==> src/rtl/ts_sched_pkg.sv <==
// Shared definitions for the time-slice scheduler: state encoding and the
// power-up defaults for the slice lengths and sensor debounce depth.
package ts_sched_pkg;

  typedef enum logic [1:0] {
    IDLE = 2'b00,
    HIGH = 2'b01,
    LOW  = 2'b10
  } state_t;

  localparam int HIGH_DEF_C = 5;
  localparam int LOW_DEF_C  = 1;
  localparam int DEB_LEN_C  = 4;

endpackage

==> src/rtl/sensor_debounce.sv <==
// Two-flop synchroniser followed by a stable-sample debouncer; the output only
// follows the input after DEB_LEN consecutive differing synchronised samples.
module sensor_debounce #(
  parameter int DEB_LEN = ts_sched_pkg::DEB_LEN_C
) (
  input  logic i_clk,
  input  logic i_reset,
  input  logic i_raw,
  output logic o_clean
);

  localparam int CW = (DEB_LEN > 1) ? $clog2(DEB_LEN) : 1;
  localparam logic [CW-1:0] LAST_CNT = CW'(DEB_LEN - 1);

  logic          r_sync1;
  logic          r_sync2;
  logic          r_clean;
  logic [CW-1:0] r_cnt;

  always_ff @(posedge i_clk or posedge i_reset) begin
    if (i_reset) begin
      r_sync1 <= 1'b0;
      r_sync2 <= 1'b0;
    end else begin
      r_sync1 <= i_raw;
      r_sync2 <= r_sync1;
    end
  end

  // Any sample that agrees with the current output restarts the stability count.
  always_ff @(posedge i_clk or posedge i_reset) begin
    if (i_reset) begin
      r_clean <= 1'b0;
      r_cnt   <= '0;
    end else if (r_sync2 == r_clean) begin
      r_cnt <= '0;
    end else if (r_cnt == LAST_CNT) begin
      r_clean <= r_sync2;
      r_cnt   <= '0;
    end else begin
      r_cnt <= r_cnt + CW'(1);
    end
  end

  assign o_clean = r_clean;

endmodule

==> src/rtl/ts_sched_ctrl.sv <==
// Time-slice scheduler: generates the ts high/low pattern for the traffic FSM
// and conditions the raw sensor input; all outputs come straight from flops.
module ts_sched_ctrl #(
  parameter int CNT_W    = 8,
  parameter int HIGH_DEF = ts_sched_pkg::HIGH_DEF_C,
  parameter int LOW_DEF  = ts_sched_pkg::LOW_DEF_C,
  parameter int DEB_LEN  = ts_sched_pkg::DEB_LEN_C
) (
  input  logic             i_clkin,
  input  logic             i_reset,
  input  logic             i_enable,
  input  logic             i_cfg_load,
  input  logic [CNT_W-1:0] i_cfg_high,
  input  logic [CNT_W-1:0] i_cfg_low,
  input  logic             i_sensor_raw,
  output logic             o_ts,
  output logic             o_sensor,
  output logic             o_period_done,
  output logic             o_busy
);

  import ts_sched_pkg::*;

  state_t           r_state;
  logic [CNT_W-1:0] r_cnt;
  logic [CNT_W-1:0] r_pendHigh;
  logic [CNT_W-1:0] r_pendLow;
  logic [CNT_W-1:0] r_actHigh;
  logic [CNT_W-1:0] r_actLow;
  logic             r_ts;
  logic             r_periodDone;
  logic             r_busy;

  state_t           w_nextState;
  logic [CNT_W-1:0] w_nextCnt;
  logic             w_reload;
  logic [CNT_W-1:0] w_cfgHighClamp;
  logic [CNT_W-1:0] w_cfgLowClamp;
  logic [CNT_W-1:0] w_pendHighEff;
  logic [CNT_W-1:0] w_pendLowEff;

  // A zero length would underflow the down-counter, so it is stored as 1.
  assign w_cfgHighClamp = (i_cfg_high == '0) ? CNT_W'(1) : i_cfg_high;
  assign w_cfgLowClamp  = (i_cfg_low  == '0) ? CNT_W'(1) : i_cfg_low;

  // A load coinciding with a boundary reload wins over the stored pending value.
  assign w_pendHighEff = i_cfg_load ? w_cfgHighClamp : r_pendHigh;
  assign w_pendLowEff  = i_cfg_load ? w_cfgLowClamp  : r_pendLow;

  always_comb begin
    w_nextState = r_state;
    w_nextCnt   = r_cnt;
    w_reload    = 1'b0;
    case (r_state)
      IDLE: begin
        if (i_enable) begin
          w_nextState = HIGH;
          w_reload    = 1'b1;
          w_nextCnt   = w_pendHighEff - CNT_W'(1);
        end
      end
      HIGH: begin
        if (r_cnt == '0) begin
          w_nextState = LOW;
          w_nextCnt   = r_actLow - CNT_W'(1);
        end else begin
          w_nextCnt = r_cnt - CNT_W'(1);
        end
      end
      LOW: begin
        if (r_cnt == '0) begin
          if (i_enable) begin
            w_nextState = HIGH;
            w_reload    = 1'b1;
            w_nextCnt   = w_pendHighEff - CNT_W'(1);
          end else begin
            w_nextState = IDLE;
            w_nextCnt   = '0;
          end
        end else begin
          w_nextCnt = r_cnt - CNT_W'(1);
        end
      end
      default: begin
        w_nextState = IDLE;
        w_nextCnt   = '0;
      end
    endcase
  end

  // Outputs are registered from the next-state decode so they line up with r_state.
  always_ff @(posedge i_clkin or posedge i_reset) begin
    if (i_reset) begin
      r_state      <= IDLE;
      r_cnt        <= '0;
      r_pendHigh   <= CNT_W'(HIGH_DEF);
      r_pendLow    <= CNT_W'(LOW_DEF);
      r_actHigh    <= CNT_W'(HIGH_DEF);
      r_actLow     <= CNT_W'(LOW_DEF);
      r_ts         <= 1'b0;
      r_periodDone <= 1'b0;
      r_busy       <= 1'b0;
    end else begin
      r_state      <= w_nextState;
      r_cnt        <= w_nextCnt;
      r_ts         <= (w_nextState == HIGH);
      r_periodDone <= (w_nextState == LOW) && (w_nextCnt == '0);
      r_busy       <= (w_nextState != IDLE);
      if (i_cfg_load) begin
        r_pendHigh <= w_cfgHighClamp;
        r_pendLow  <= w_cfgLowClamp;
      end
      if (w_reload) begin
        r_actHigh <= w_pendHighEff;
        r_actLow  <= w_pendLowEff;
      end
    end
  end

  sensor_debounce #(
    .DEB_LEN(DEB_LEN)
  ) u_sensorDebounce (
    .i_clk  (i_clkin),
    .i_reset(i_reset),
    .i_raw  (i_sensor_raw),
    .o_clean(o_sensor)
  );

  assign o_ts          = r_ts;
  assign o_period_done = r_periodDone;
  assign o_busy        = r_busy;

  // Active high length is only reloaded here; the HIGH count itself is seeded from pending.
  logic w_unusedActHigh;
  assign w_unusedActHigh = ^r_actHigh;

endmodule

==> config.mk <==
export PLATFORM = ihp-sg13g2
export DESIGN_NAME = ts_sched_ctrl
export DESIGN_NICKNAME = d
export VERILOG_FILES = /design/src/rtl/ts_sched_pkg.sv /design/src/rtl/sensor_debounce.sv /design/src/rtl/ts_sched_ctrl.sv
export SDC_FILE = /design/constraint.sdc
export NUM_CORES = 1
export LEC_CHECK = 0
export BUFFER_PORTS_ARGS = -buffer_cell sg13g2_buf_2
export CAP_MARGIN = 0
export CORE_ASPECT_RATIO = 0.75
export CORE_MARGIN = 30
export CORE_UTILIZATION = 45
export DETAILED_ROUTE_END_ITERATION = 8
export PLACE_DENSITY = 0.63
export SLEW_MARGIN = 30
export SYNTH_ARGS = -nofsm -noshare
export SYNTH_HDL_FRONTEND = slang
export SYNTH_SLANG_ARGS = --single-unit
==> constraint.sdc <==
create_clock -name i_clkin -period 2.65 [get_ports i_clkin]
set_input_delay 0.795 -clock i_clkin [delete_from_list [all_inputs] [get_ports i_clkin]]
set_output_delay 0.795 -clock i_clkin [all_outputs]
set_load 0.1 [all_outputs]
Word-level counts from Yosys, hierarchy flattened
Index checks and enable logic that the tools add are counted.
{"block": "word_totals", "ff_bits": 42, "input_bits": 21, "output_inout_bits": 4, "word_cells": 50}
{"block": "op_classes", "n_addsub": 4, "n_eq_ne": 6, "mux": 19, "bitwise": 1, "reduce_logical": 8}
{"cell": "2-to-1 mux 8 bit", "n": 8}
{"cell": "zero test 8 bit", "n": 4}
{"cell": "one-hot mux 8 bit (3 select lines)", "n": 1}
{"cell": "subtractor 8 x 1 -> 8 bit (second input constant)", "n": 3}
{"cell": "2-to-1 mux 2 bit", "n": 5}
{"cell": "equality test 2 bit (second input constant)", "n": 3}
{"cell": "one-hot mux 2 bit (3 select lines)", "n": 1}
{"cell": "equality test 2 x 1 -> 1 bit (second input constant)", "n": 2}
{"cell": "2-to-1 mux 1 bit", "n": 3}
{"cell": "adder 2 x 1 -> 2 bit (second input constant)", "n": 1}
{"cell": "zero test 2 bit", "n": 1}
{"cell": "one-hot mux 1 bit (2 select lines)", "n": 1}
{"cell": "AND reduction 2 bit", "n": 1}
{"cell": "nonzero test 2 bit", "n": 1}
{"cell": "equality test 1 bit", "n": 1}
{"cell": "logical AND 1 bit", "n": 1}
{"cell": "NOT 1 bit", "n": 1}

Depth between registers and ports, before layout
Gate-level depths: netlist of the first run.
{"block": "logic_depth", "ltp_word": 9, "mapped_depth": 8, "ltp_nobuf": 8}

Cells and area by module
From an unflattened synthesis of the first run, not the netlist that was laid out.
{"block": "unflattened", "cells_unflattened": 228, "hier_area_um2": 4046.0}
{"mod": "ts_sched_ctrl", "n_inst": 1, "cells_per_inst": 216, "area_each_um2": 3723.0, "seq_area_each_um2": 1763.6}
{"mod": "sensor_debounce", "n_inst": 1, "cells_per_inst": 12, "area_each_um2": 323.0, "seq_area_each_um2": 244.9}

Least setup slack after synthesis of the first run
Ideal clock, no wire load.
{"block": "synth_timing", "kind": "input -> register", "startpoint": "input i_cfg_high[4]", "endpoint": "register r_periodDone, in the netlist o_period_done", "setup_ns": 0.135, "arrival_ns": 1.704, "required_time_ns": 2.515, "path_slack_ns": 0.811, "path_stages": 7, "n_path_buf": 0, "cell_sequence": "nor2_2 a21o_1 nand4_1 o21ai_1 nand4_1 and3_2 nor4_2"}
{"block": "synth_via", "elab_chain_cells": 9, "word_cells_on_any_way": 10, "cone_classes": "add/sub (1); mux (6); reduce/logical (3)"}
{"element": "start, declared", "line_no": "ts_sched_ctrl.sv:13", "rtl": "input logic [CNT_W-1:0] i_cfg_high,"}
{"element": "zero test 8 bit", "line_no": "ts_sched_ctrl.sv:43", "rtl": "assign w_cfgHighClamp = (i_cfg_high == '0) ? CNT_W'(1) : i_cfg_high;"}
{"element": "2-to-1 mux 8 bit (*)", "line_no": "ts_sched_ctrl.sv:43"}
{"element": "2-to-1 mux 8 bit (*)"}
{"element": "subtractor 8 x 1 -> 8 bit (*)", "line_no": "ts_sched_ctrl.sv:59, ts_sched_ctrl.sv:75"}
{"element": "2-to-1 mux 8 bit", "line_no": "ts_sched_ctrl.sv:72", "rtl": "if (i_enable) begin"}
{"element": "2-to-1 mux 8 bit", "line_no": "ts_sched_ctrl.sv:71", "rtl": "if (r_cnt == '0) begin"}
{"element": "one-hot mux 8 bit (3 select lines) (*)", "line_no": "ts_sched_ctrl.sv:54", "rtl": "case (r_state)"}
{"element": "net w_nextCnt[6]", "line_no": "ts_sched_ctrl.sv:35", "rtl": "logic [CNT_W-1:0] w_nextCnt;"}
{"element": "zero test 8 bit (*)", "line_no": "ts_sched_ctrl.sv:107", "rtl": "r_periodDone <= (w_nextState == LOW) && (w_nextCnt == '0);"}
{"element": "logical AND 1 bit (*)", "line_no": "ts_sched_ctrl.sv:107"}
{"element": "end signal, assigned", "line_no": "ts_sched_ctrl.sv:107"}
{"element": "end, declared", "line_no": "ts_sched_ctrl.sv:31", "rtl": "logic r_periodDone;"}
The timed path passes the listed nets; every way through them passes the cells marked *.
A chain may end at the register's enable or synchronous reset.

Final worst setup path of the first run
{"block": "layout_timing", "startpoint": "input i_cfg_load", "endpoint": "register r_periodDone, in the netlist o_period_done"}
{"block": "layout_via", "elab_chain_cells": 7, "word_cells_on_any_way": 8, "cone_classes": "add/sub (1); mux (5); reduce/logical (2)"}
{"element": "start, declared", "line_no": "ts_sched_ctrl.sv:12", "rtl": "input logic i_cfg_load,"}
{"element": "2-to-1 mux 8 bit (*)"}
{"element": "subtractor 8 x 1 -> 8 bit (*)", "line_no": "ts_sched_ctrl.sv:59, ts_sched_ctrl.sv:75"}
{"element": "2-to-1 mux 8 bit", "line_no": "ts_sched_ctrl.sv:72"}
{"element": "2-to-1 mux 8 bit", "line_no": "ts_sched_ctrl.sv:71"}
{"element": "one-hot mux 8 bit (3 select lines) (*)", "line_no": "ts_sched_ctrl.sv:54"}
{"element": "zero test 8 bit (*)", "line_no": "ts_sched_ctrl.sv:107"}
{"element": "logical AND 1 bit (*)", "line_no": "ts_sched_ctrl.sv:107"}
Mark *: on every way between the ends. The rest lies on a longest branch, timed or not.

==> run metrics, run 1 <==
status finished clean; Layout area overhead 9.74%; Total Nets Final 298; top cells by area, synth dfrbpq_1 (49%), mux2_1 (11%), o21ai_1 (5.0%), nor2_1 (3.3%), nand2_1 (2.6%); IO Port Bufs 24; min cycle time layout 2.02 ns; drt first-iter violations 58; CP max stage cell nand4_1; share of layout cells above drive strength 1 0.145; CTS tree done; Hold Path End u_sensorDebounce.r_sync2; Final Hold Fails 0; CP bufs+invs 2; Hold Crit Depth 0; DR pass1 iterations 4; vias in the first global route 2023; syn_area_per_cell 17.7 um2; grt ovf 0; Via density 6.38; htree depth 3; ANT cells 0; Yosys top cell by area dfrbpq_1; Synth warnings 1; Clock Tree Buf Depth 2; antenna violations before repair 0; hold crit path type reg2reg; final slew viol count 0; Tcrit/Tclk final 0.762; total track usage 0.0443; clock buffer count from CTS 9; DRC viols 0; # Post-CTS Setup Buffers 0; Setup TNS 0 ns; Worst-path clk slew 0.05 ns; Routed wire per std cell 27.0 um; crit-path max cell delay 0.30 ns; FF-to-FF setup slack 1.11 ns; post-DP HPWL 6150 um; Sw Ratio 0.306; sequential element share of the synthesized area 0.486; Post-Synthesis Net Count 255; first-pass GRT wire length 12100 um; Net Switching 0.654 mW; number of synthesized register bits 41; vias 1798; Worst setup SP type primary input; Total Wirelength 7610 um; WP data required 2.75 ns; Reg power frac 0.558; power per cell area 470 nW/um2; cell area after synthesis 4140 um2; Final Skew 0.00573 ns; post-synth top area share 0.486; fmax 0.495 GHz; largest net degree at the start of global routing 9; Distinct cells, synth 32; CTS sink count 41; total core area 8760 um2; RSZ-0062 raised after global routing no; count of hold-fix buffers inserted at cts 0; worst r2r dst o_period_done; Layout fillers 508; Gate Count Post-Synth 234; # Taps 0; # rows 21; leading cell type in the layout, fill and taps excluded dfrbpq_1; Final Setup Violations 0; Antenna Nets Post-Route 0; Crit Path Max Fanout 8; Setup crit end kind register; Register-to-Register Path Depth 8; Reg2Reg Launch Point r_state[1]; full die area 24400 um2; crit path DAT 2.12 ns; crit path kind in2reg; Placer Congestion 0.486; Int Pwr 1.48 mW; Clock Latency Late Sink 0.23 ns; crit-path leading delay family simple AND/OR/NAND/NOR gates; CP cell instances buf_2 -> buf_1 -> nor2_1 -> a21oi_2 -> nand4_1 -> nor3_2 -> mux2_1 -> nand4_1 -> nor4_2; starting density of the core 0.472; measured slew at the worst slew-check pin 0.338 ns; Leak 284 nW; most frequent cells in the layout dfrbpq_1 (41), mux2_1 (26), buf_2 (24); VDD IR max 3.82 mV; Crit path top cell by count nand4_1; Post-CTS Resized 0; Die Wd 171 um; combinational cell fraction of total power 0.314; DIE HEIGHT 143 um; max-cap check violation count 0; hold path start u_sensorDebounce.r_sync1; IO Count 25; Root Buffer Master buf_4; max-fanout violation count 0; clock power share 0.128; Slew headroom 0.865; Design Power 2.13 mW
## power groups by stage
stage	sequential [mW]	combinational, mW	clock [mW]
floorplan	1.22	0.465	0
global placement	1.20	0.665	0
detailed placement	1.20	0.665	0
CTS	1.19	0.666	0.283
global route	1.21	0.730	0.302
finish	1.19	0.669	0.273
## registers in the layout (all words and copies together) (netlist names)
name,cells
u_sensorDebounce.r_cnt,2
u_sensorDebounce.o_clean,1
o_period_done,1
r_pendHigh,8
u_sensorDebounce.r_sync1,1
r_actLow,8
o_ts,1
u_sensorDebounce.r_sync2,1
r_pendLow,8
r_state,1
o_busy,1
r_cnt,8
## worst max-delay path by stage
stage | from | to | slack, ns | depth (start not counted)
3_5_place_dp | i_cfg_load | o_period_done | 0.39 | 9
4_1_cts | i_cfg_load | o_period_done | 0.63 | 9
5_1_grt | i_cfg_load | o_period_done | 0.45 | 9
3_3_place_gp | i_cfg_load | o_period_done | 0.41 | 9
2_1_floorplan | i_cfg_high[4] | o_period_done | 0.81 | 7
6_report | i_cfg_load | o_period_done | 0.63 | 9
## cells by family after synthesis
kind of cell              count (synthesis)  synth area share
buffers and inverters                    13            0.0294
DFF                                      41             0.486
muxes                                    26             0.114
and+or+nand+nor                         101             0.232
AOI/OAI and AO/OA                        43             0.104
xor gates and xnor gates                 10            0.0351
## metal layers
layer	share of wire	track usage	wire, um	vias up
Metal5	0	0	0	-
Metal4	0.0030	0	23	0
Metal3	0.52	0.0820	3940	12
Metal2	0.48	0.0966	3650	824
Metal1	-	-	-	962
## through the flow
step,setup slack [ns],util,hold slack [ns],cells,cell area (um2)
after floorplan,0.811,-,0.184,234,4140
after global placement,0.410,0.499,0.184,266,4370
after detailed placement,0.385,0.499,0.184,266,4370
after CTS,0.630,0.518,0.196,282,4540
after global routing,0.448,0.518,0.198,282,4540
final,0.631,0.518,0.196,282,4540
## cell type report
cell class	instances	area [um2]	area share
repair buffers	37	312	0.0688
inverters	8	43.5	0.00960
flip-flops and latches	41	2010	0.443
multi-input cells	180	2000	0.442
clock buffers	9	131	0.0288
clock inverters	7	38.1	0.00840
## synthesized netlist by cell type (all sizes together)
library cell	instances
mux2	26
nand4	7
inv	8
a221oi	2
or2	6
nand3	10
and2	7
a21oi	9
or4	1
nor2b	8
nor2	20
a22oi	5
xnor2	5
nor3	9
dfrbpq	41
o21ai	23
nand2	15
and4	2
nor4	6
and3	2
nand2b	5
xor2	5
nand3b	3
a21o	4
buf	5
Note: power is estimated with default switching activity, not from simulation.
==> run 2: changes to the inputs <==
--- a/config.mk
+++ b/config.mk
@@ -5,13 +5,14 @@
 export SDC_FILE = /design/constraint.sdc
 export NUM_CORES = 1
 export LEC_CHECK = 0
+export ABC_AREA = 1
 export BUFFER_PORTS_ARGS = -buffer_cell sg13g2_buf_2
 export CAP_MARGIN = 0
 export CORE_ASPECT_RATIO = 0.75
 export CORE_MARGIN = 30
 export CORE_UTILIZATION = 45
 export DETAILED_ROUTE_END_ITERATION = 8
-export PLACE_DENSITY = 0.63
+export PLACE_DENSITY = 0.65
 export SLEW_MARGIN = 30
 export SYNTH_ARGS = -nofsm -noshare
 export SYNTH_HDL_FRONTEND = slang
==> constraint.sdc (replaced) <==
create_clock -name i_clkin -period 1.7 [get_ports i_clkin]
set_input_delay 0.51 -clock i_clkin [delete_from_list [all_inputs] [get_ports i_clkin]]
set_output_delay 0.51 -clock i_clkin [all_outputs]
set_load 0.1 [all_outputs]
==> run metrics, run 2 <==
status finished clean (unchanged); max-cap check violation count 0 (unchanged); hold crit path type reg2reg (unchanged); Final Hold Fails 0 (unchanged); final slew viol count 0 (unchanged); max-fanout violation count 0 (unchanged); post-synth top area share 0.484 (was 0.486); Slew headroom 0.880 (was 0.865); hold path start u_sensorDebounce.r_sync1 (unchanged); most frequent cells in the layout nand2_1 (70), inv_1 (48), dfrbpq_1 (41) (was dfrbpq_1 (41), mux2_1 (26), buf_2 (24)); count of hold-fix buffers inserted at cts 0 (unchanged); Antenna Nets Post-Route 0 (unchanged); CTS sink count 41 (unchanged); Register-to-Register Path Depth 13 (was 8); Worst-path clk slew 0.04 ns (was 0.05 ns); RSZ-0062 raised after global routing no (unchanged); Worst setup SP type primary input (unchanged); DIE HEIGHT 143 um (about the same); ys flop type dfrbpq_1 (unchanged); Setup TNS 0 ns (unchanged); dpl ws -0.139 ns (was 0.385 ns); # Taps 0 (unchanged); Hold Path End u_sensorDebounce.r_sync2 (unchanged); Net Switching 0.897 mW (was 0.654 mW); DR pass1 iterations 4 (unchanged); cell area after synthesis 4150 um2 (was 4140 um2); Placer Congestion 0.493 (was 0.486); Setup crit end kind register (unchanged); worst r2r dst o_period_done (unchanged); Via density 5.30 (was 6.38); full die area 24500 um2 (was 24400 um2); Gate Count Post-Synth 290 (was 234); Design Power 3.09 mW (was 2.13 mW); measured slew at the worst slew-check pin 0.301 ns (was 0.338 ns); Sw Ratio 0.290 (was 0.306); top cells by area, synth dfrbpq_1 (48%), nand2_1 (12%), nor2_1 (6.3%), inv_1 (5.4%), mux2_1 (4.4%) (was dfrbpq_1 (49%), mux2_1 (11%), o21ai_1 (5.0%), nor2_1 (3.3%), nand2_1 (2.6%)); Final Core Density 0.549 (was 0.518); clock buffer count from CTS 9 (unchanged); power per cell area 643 nW/um2 (was 470 nW/um2); IO Port Bufs 24 (unchanged); Crit Path Max Fanout 8 (unchanged); Yosys top cell by area dfrbpq_1 (unchanged); first-pass GRT wire length 11600 um (was 12100 um); Routed wire per std cell 19.9 um (was 27.0 um); DRC viols 0 (unchanged); Distinct cells, synth 27 (was 32); Tcrit/Tclk final 0.942; Total Nets Final 382 (was 298); synth cell count leaders nand2_1 (70), dfrbpq_1 (41), inv_1 (41) (was dfrbpq_1 (41), mux2_1 (26), o21ai_1 (23)); Final Setup Violations 0 (unchanged); Synth warnings 1 (unchanged); Post-Synthesis Net Count 311 (was 255); starting density of the core 0.473 (was 0.472); most common cell in the netlist nand2_1 (was dfrbpq_1); Total Wirelength 7280 um (was 7610 um); number of synthesized register bits 41 (unchanged); WP data required 1.80 ns (was 2.75 ns); Reg2Reg Launch Point r_cnt[0] (was r_state[1]); fmax 0.625 GHz; Int Pwr 2.20 mW (was 1.48 mW); VDD IR max 10.4 mV (was 3.82 mV); post-DP HPWL 5870 um (was 6150 um); largest net degree at the start of global routing 9 (unchanged); Layout area overhead 16.0% (was 9.74%); total track usage 0.0425 (was 0.0443); ANT cells 0 (unchanged); Reg power frac 0.563 (was 0.558); Clock Tree Buf Depth 2 (unchanged); Root Buffer Master buf_4 (unchanged); min cycle time layout 1.60 ns; Die Wd 171 um (about the same); share of layout cells above drive strength 1 0.142 (was 0.145); Multi-input gate area 1850 um2 (was 2000 um2); clock power share 0.139 (was 0.128); Worst Setup SP i_cfg_load (unchanged); leading cell type in the layout, fill and taps excluded nand2_1 (was dfrbpq_1); Hold Crit Depth 0 (unchanged); drt first-iter violations 52 (was 58); grt ovf 0 (unchanged); IO Count 25 (unchanged); # rows 21 (unchanged); crit path DAT 1.70 ns (was 2.12 ns); combinational cell fraction of total power 0.298 (was 0.314); antenna violations before repair 0 (unchanged); Final Skew 0.00660 ns (was 0.00573 ns); crit path kind in2reg (unchanged); FF+latch area 2010 um2 (unchanged); CTS tree done (unchanged); htree depth 3 (unchanged); syn_area_per_cell 14.3 um2 (was 17.7 um2); vias in the first global route 2002 (was 2023); Layout fillers 517 (was 508); sequential element share of the synthesized area 0.484 (was 0.486); total core area 8760 um2 (unchanged); Worst Slack Setup Final 0.0991 ns (was 0.631 ns); vias 1941 (was 1798); Clock Latency Late Sink 0.23 ns (about the same); FF-to-FF setup slack 0.13 ns (was 1.11 ns); Leak 264 nW (was 284 nW)
run 2: cell types whose count changed in the layout (fill, tap and decap cells not counted), sizes merged, moves of 16 or more:
cell / delta
nor2: +21
nand2: +56
buf: +30
inv: +34
mux2: -16
run 2: final cells by class:
class	count	area share
clock buffers	9	0.0271
clock inverters	7	0.00792
inverters	42	0.0479
repair buffers	67	0.116
flip-flops and latches	41	0.417
multi-input cells	200	0.383
run 2: logic make-up (layout without fill, tap and decap cells):
kind of cell	after synthesis	after routing	share of synthesized area
compound gates	34	34	0.0787
mux	10	10	0.0437
simple gates	147	147	0.288
flops	41	41	0.484
xor+xnor	9	9	0.0315
buf+inv	49	125	0.0739
run 2: worst max-delay path, cell delays in order:
cell,delay [ns]
buf_2,0.09
nor2_1,0.08
a21oi_1,0.07
buf_1,0.11
inv_1,0.05
nand3_1,0.14
nand2b_1,0.07
nand2_1,0.05
nand2_1,0.05
nand2_1,0.05
nand2_1,0.04
nand2_1,0.05
nor2b_1,0.08
nand2_1,0.08
nor3_2,0.08
nand2_2,0.06
nor2_2,0.04
run 2: how the worst max path moves through the flow:
stage,end,cells past startpoint
2_1_floorplan,o_period_done,14
5_1_grt,o_period_done,16
6_report,o_period_done,17
3_5_place_dp,o_period_done,14
4_1_cts,o_period_done,12
3_3_place_gp,o_period_done,16
run 2: timing repair:
item | 4_1_cts | 5_1_grt
gates resized for setup | 0 | 3
setup buffers | 0 | 4
setup endpoints to repair | 0 | 2
run 2: routing by layer:
metal	part of all wire	vias to the layer above	GRT usage	routed length (um)
Metal1	-	1096	-	-
Metal2	0.50	814	0.0979	3620
Metal3	0.47	31	0.0747	3450
Metal4	0.027	0	0	199
Metal5	0	-	0	0
run 2: power by group through the flow:
| stage | Sequential [mW] | Combinational (mW) | Clock [mW] |
|---|---|---|---|
| after floorplan | 1.84 | 0.571 | 0 |
| after global placement | 1.75 | 0.913 | 0 |
| after detailed placement | 1.76 | 0.923 | 0 |
| after CTS | 1.74 | 0.925 | 0.445 |
| after global routing | 1.76 | 1.02 | 0.477 |
| final | 1.74 | 0.922 | 0.431 |
run 2: per-stage QoR:
| step | hold slack [ns] | cell area, um2 | instances |
|---|---|---|---|
| 4_1_cts | 0.205 | 4760 | 362 |
| 2_1_floorplan | 0.184 | 4150 | 290 |
| 5_1_grt | 0.207 | 4810 | 366 |
| 6_report | 0.205 | 4810 | 366 |
| 3_5_place_dp | 0.187 | 4600 | 346 |
| 3_3_place_gp | 0.184 | 4600 | 346 |
==> run 3: changes to the inputs <==
--- a/config.mk
+++ b/config.mk
@@ -12,7 +12,7 @@
 export CORE_MARGIN = 30
 export CORE_UTILIZATION = 45
 export DETAILED_ROUTE_END_ITERATION = 8
-export PLACE_DENSITY = 0.65
+export PLACE_DENSITY = 0.64
 export SLEW_MARGIN = 30
 export SYNTH_ARGS = -nofsm -noshare
 export SYNTH_HDL_FRONTEND = slang
==> run metrics, run 3 (same netlist as run 2, synthesis figures left out) <==
CTS tree done (unchanged); Via density 5.41 (was 5.30); first-pass GRT wire length 12100 um (was 11600 um); min cycle time layout 1.61 ns (was 1.60 ns); FF+latch area 2010 um2 (about the same); Clock Tree Buf Depth 2 (unchanged); crit path DAT 1.72 ns (was 1.70 ns); Total Wirelength 7600 um (was 7280 um); Net Switching 0.920 mW (was 0.897 mW); Die Wd 171 um (unchanged); full die area 24500 um2 (unchanged); Placed Area 4600 um2 (about the same); Routed wire per std cell 20.8 um (was 19.9 um); ANT cells 0 (unchanged); Final Hold Fails 0 (unchanged); Non-Filler Instances 366 (unchanged); DR pass1 iterations 4 (unchanged); # rows 21 (unchanged); fmax 0.622 GHz (was 0.625 GHz); power per cell area 648 nW/um2 (was 643 nW/um2); most frequent cells in the layout nand2_1 (69), inv_1 (48), dfrbpq_1 (39) (was nand2_1 (70), inv_1 (48), dfrbpq_1 (41)); status finished clean (unchanged); dpl ws -0.134 ns (was -0.139 ns); Setup crit end kind register (unchanged); hold crit path type reg2reg (unchanged); measured slew at the worst slew-check pin 0.336 ns (was 0.301 ns); crit path kind reg2reg (was in2reg); Worst-path clk slew 0.04 ns (about the same); Slew headroom 0.866 (was 0.880); share of layout cells above drive strength 1 0.167 (was 0.142); IO Port Bufs 24 (unchanged); CTS sink count 41 (unchanged); vias 1980 (was 1941); DRC viols 0 (unchanged); Post-Place Cells 346 (unchanged); clock buffer count from CTS 9 (unchanged); combinational cell fraction of total power 0.304 (was 0.298); Reg power frac 0.556 (was 0.563); post-DP HPWL 6040 um (was 5870 um); Layout area overhead 16.4% (was 16.0%); Finished Cell Area 4830 um2 (was 4810 um2); drt first-iter violations 73 (was 52); htree depth 3 (unchanged); Final Setup Violations 0 (unchanged); IO Count 25 (unchanged); clock power share 0.139 (about the same); Total Nets Final 382 (unchanged); Placer Congestion 0.492 (was 0.493); max-fanout violation count 0 (unchanged); Multi-input gate area 1860 um2 (was 1850 um2); grt ovf 0 (unchanged); Sw Ratio 0.294 (was 0.290); total core area 8760 um2 (unchanged); WP data required 1.81 ns (was 1.80 ns); VDD IR max 7.75 mV (was 10.4 mV); final slew viol count 0 (unchanged); Antenna Nets Post-Route 0 (unchanged); Layout fillers 529 (was 517); largest net degree at the start of global routing 9 (unchanged); Worst setup SP type register (was primary input); Tcrit/Tclk final 0.946 (was 0.942); Final Skew 0.00872 ns (was 0.00660 ns); antenna violations before repair 0 (unchanged); # Taps 0 (unchanged); Design Power 3.13 mW (was 3.09 mW); Int Pwr 2.21 mW (was 2.20 mW); leading cell type in the layout, fill and taps excluded nand2_1 (unchanged); max-cap check violation count 0 (unchanged); vias in the first global route 2069 (was 2002); Worst Slack Setup Final 0.0915 ns (was 0.0991 ns); Leak 260 nW (was 264 nW); Crit Path Max Fanout 4 (was 8); starting density of the core 0.473 (unchanged); Root Buffer Master buf_4 (unchanged); DIE HEIGHT 143 um (unchanged); total track usage 0.0446 (was 0.0425); Clock Latency Late Sink 0.23 ns (about the same)
-- run 3: path summary, 6_finish.rpt --
| path | startpoint | end | slack [ns] | cells past startpoint |
|---|---|---|---|---|
| max | r_cnt[0] | o_period_done | 0.09 | 14 |
| min | u_sensorDebounce.r_sync1 | u_sensorDebounce.r_sync2 | 0.20 | 0 |
| max reg2reg | r_cnt[0] | o_period_done | 0.09 | 14 |
| min reg2reg | u_sensorDebounce.r_sync1 | u_sensorDebounce.r_sync2 | 0.20 | 0 |
| max in group asynchronous | i_reset | r_actLow[0] | 0.77 | 4 |
| min in group asynchronous | i_reset | r_pendLow[4] | 0.64 | 2 |
-- run 3: area by class of cell --
cell class | count | area share
clock buffers | 9 | 0.0270
flip-flops and latches | 41 | 0.416
multi-input cells | 200 | 0.385
repair buffers | 67 | 0.116
inverters | 42 | 0.0477
clock inverters | 7 | 0.00789
-- run 3: routing by layer --
metal	GRT usage	vias up	wire, um
Metal2	0.102	845	3750
Metal5	0	-	0
Metal4	0	0	162
Metal3	0.0786	37	3680
Metal1	-	1098	-
-- run 3: worst max-delay path: stages, from the launching register on --
cell	delay (ns)
dfrbpq_2	0.21
nor2_2	0.09
nand4_1	0.12
buf_2	0.11
buf_1	0.11
nor4_2	0.14
buf_2	0.13
nand3_1	0.10
a21oi_1	0.11
nand2_1	0.08
nand2_1	0.04
nand2_1	0.06
nor2_1	0.09
nand2_2	0.07
nor2_2	0.04
-- run 3: power by group through the flow --
stage / Combinational [mW] / Sequential [mW] / Clock (mW)
2_1_floorplan: 0.571 / 1.84 / 0
3_3_place_gp: 0.917 / 1.75 / 0
3_5_place_dp: 0.929 / 1.75 / 0
4_1_cts: 0.933 / 1.74 / 0.450
5_1_grt: 1.06 / 1.76 / 0.483
6_report: 0.954 / 1.74 / 0.436
-- run 3: through the flow --
stage	TNS [ns]	hold WS, ns	utilization
6_report	0	0.200	0.551
5_1_grt	-0.00619	0.200	0.551
4_1_cts	0	0.202	0.544
3_5_place_dp	-0.231	0.185	0.525
3_3_place_gp	-0.138	0.185	0.525
2_1_floorplan	0	0.184	-
-- run 3: what timing repair did --
| item | CTS | global route |
|---|---|---|
| gates resized for setup | 0 | 8 |
| setup buffers | 0 | 4 |
| hold buffers | 0 | 0 |
| endpoints found under the setup margin | 0 | 2 |
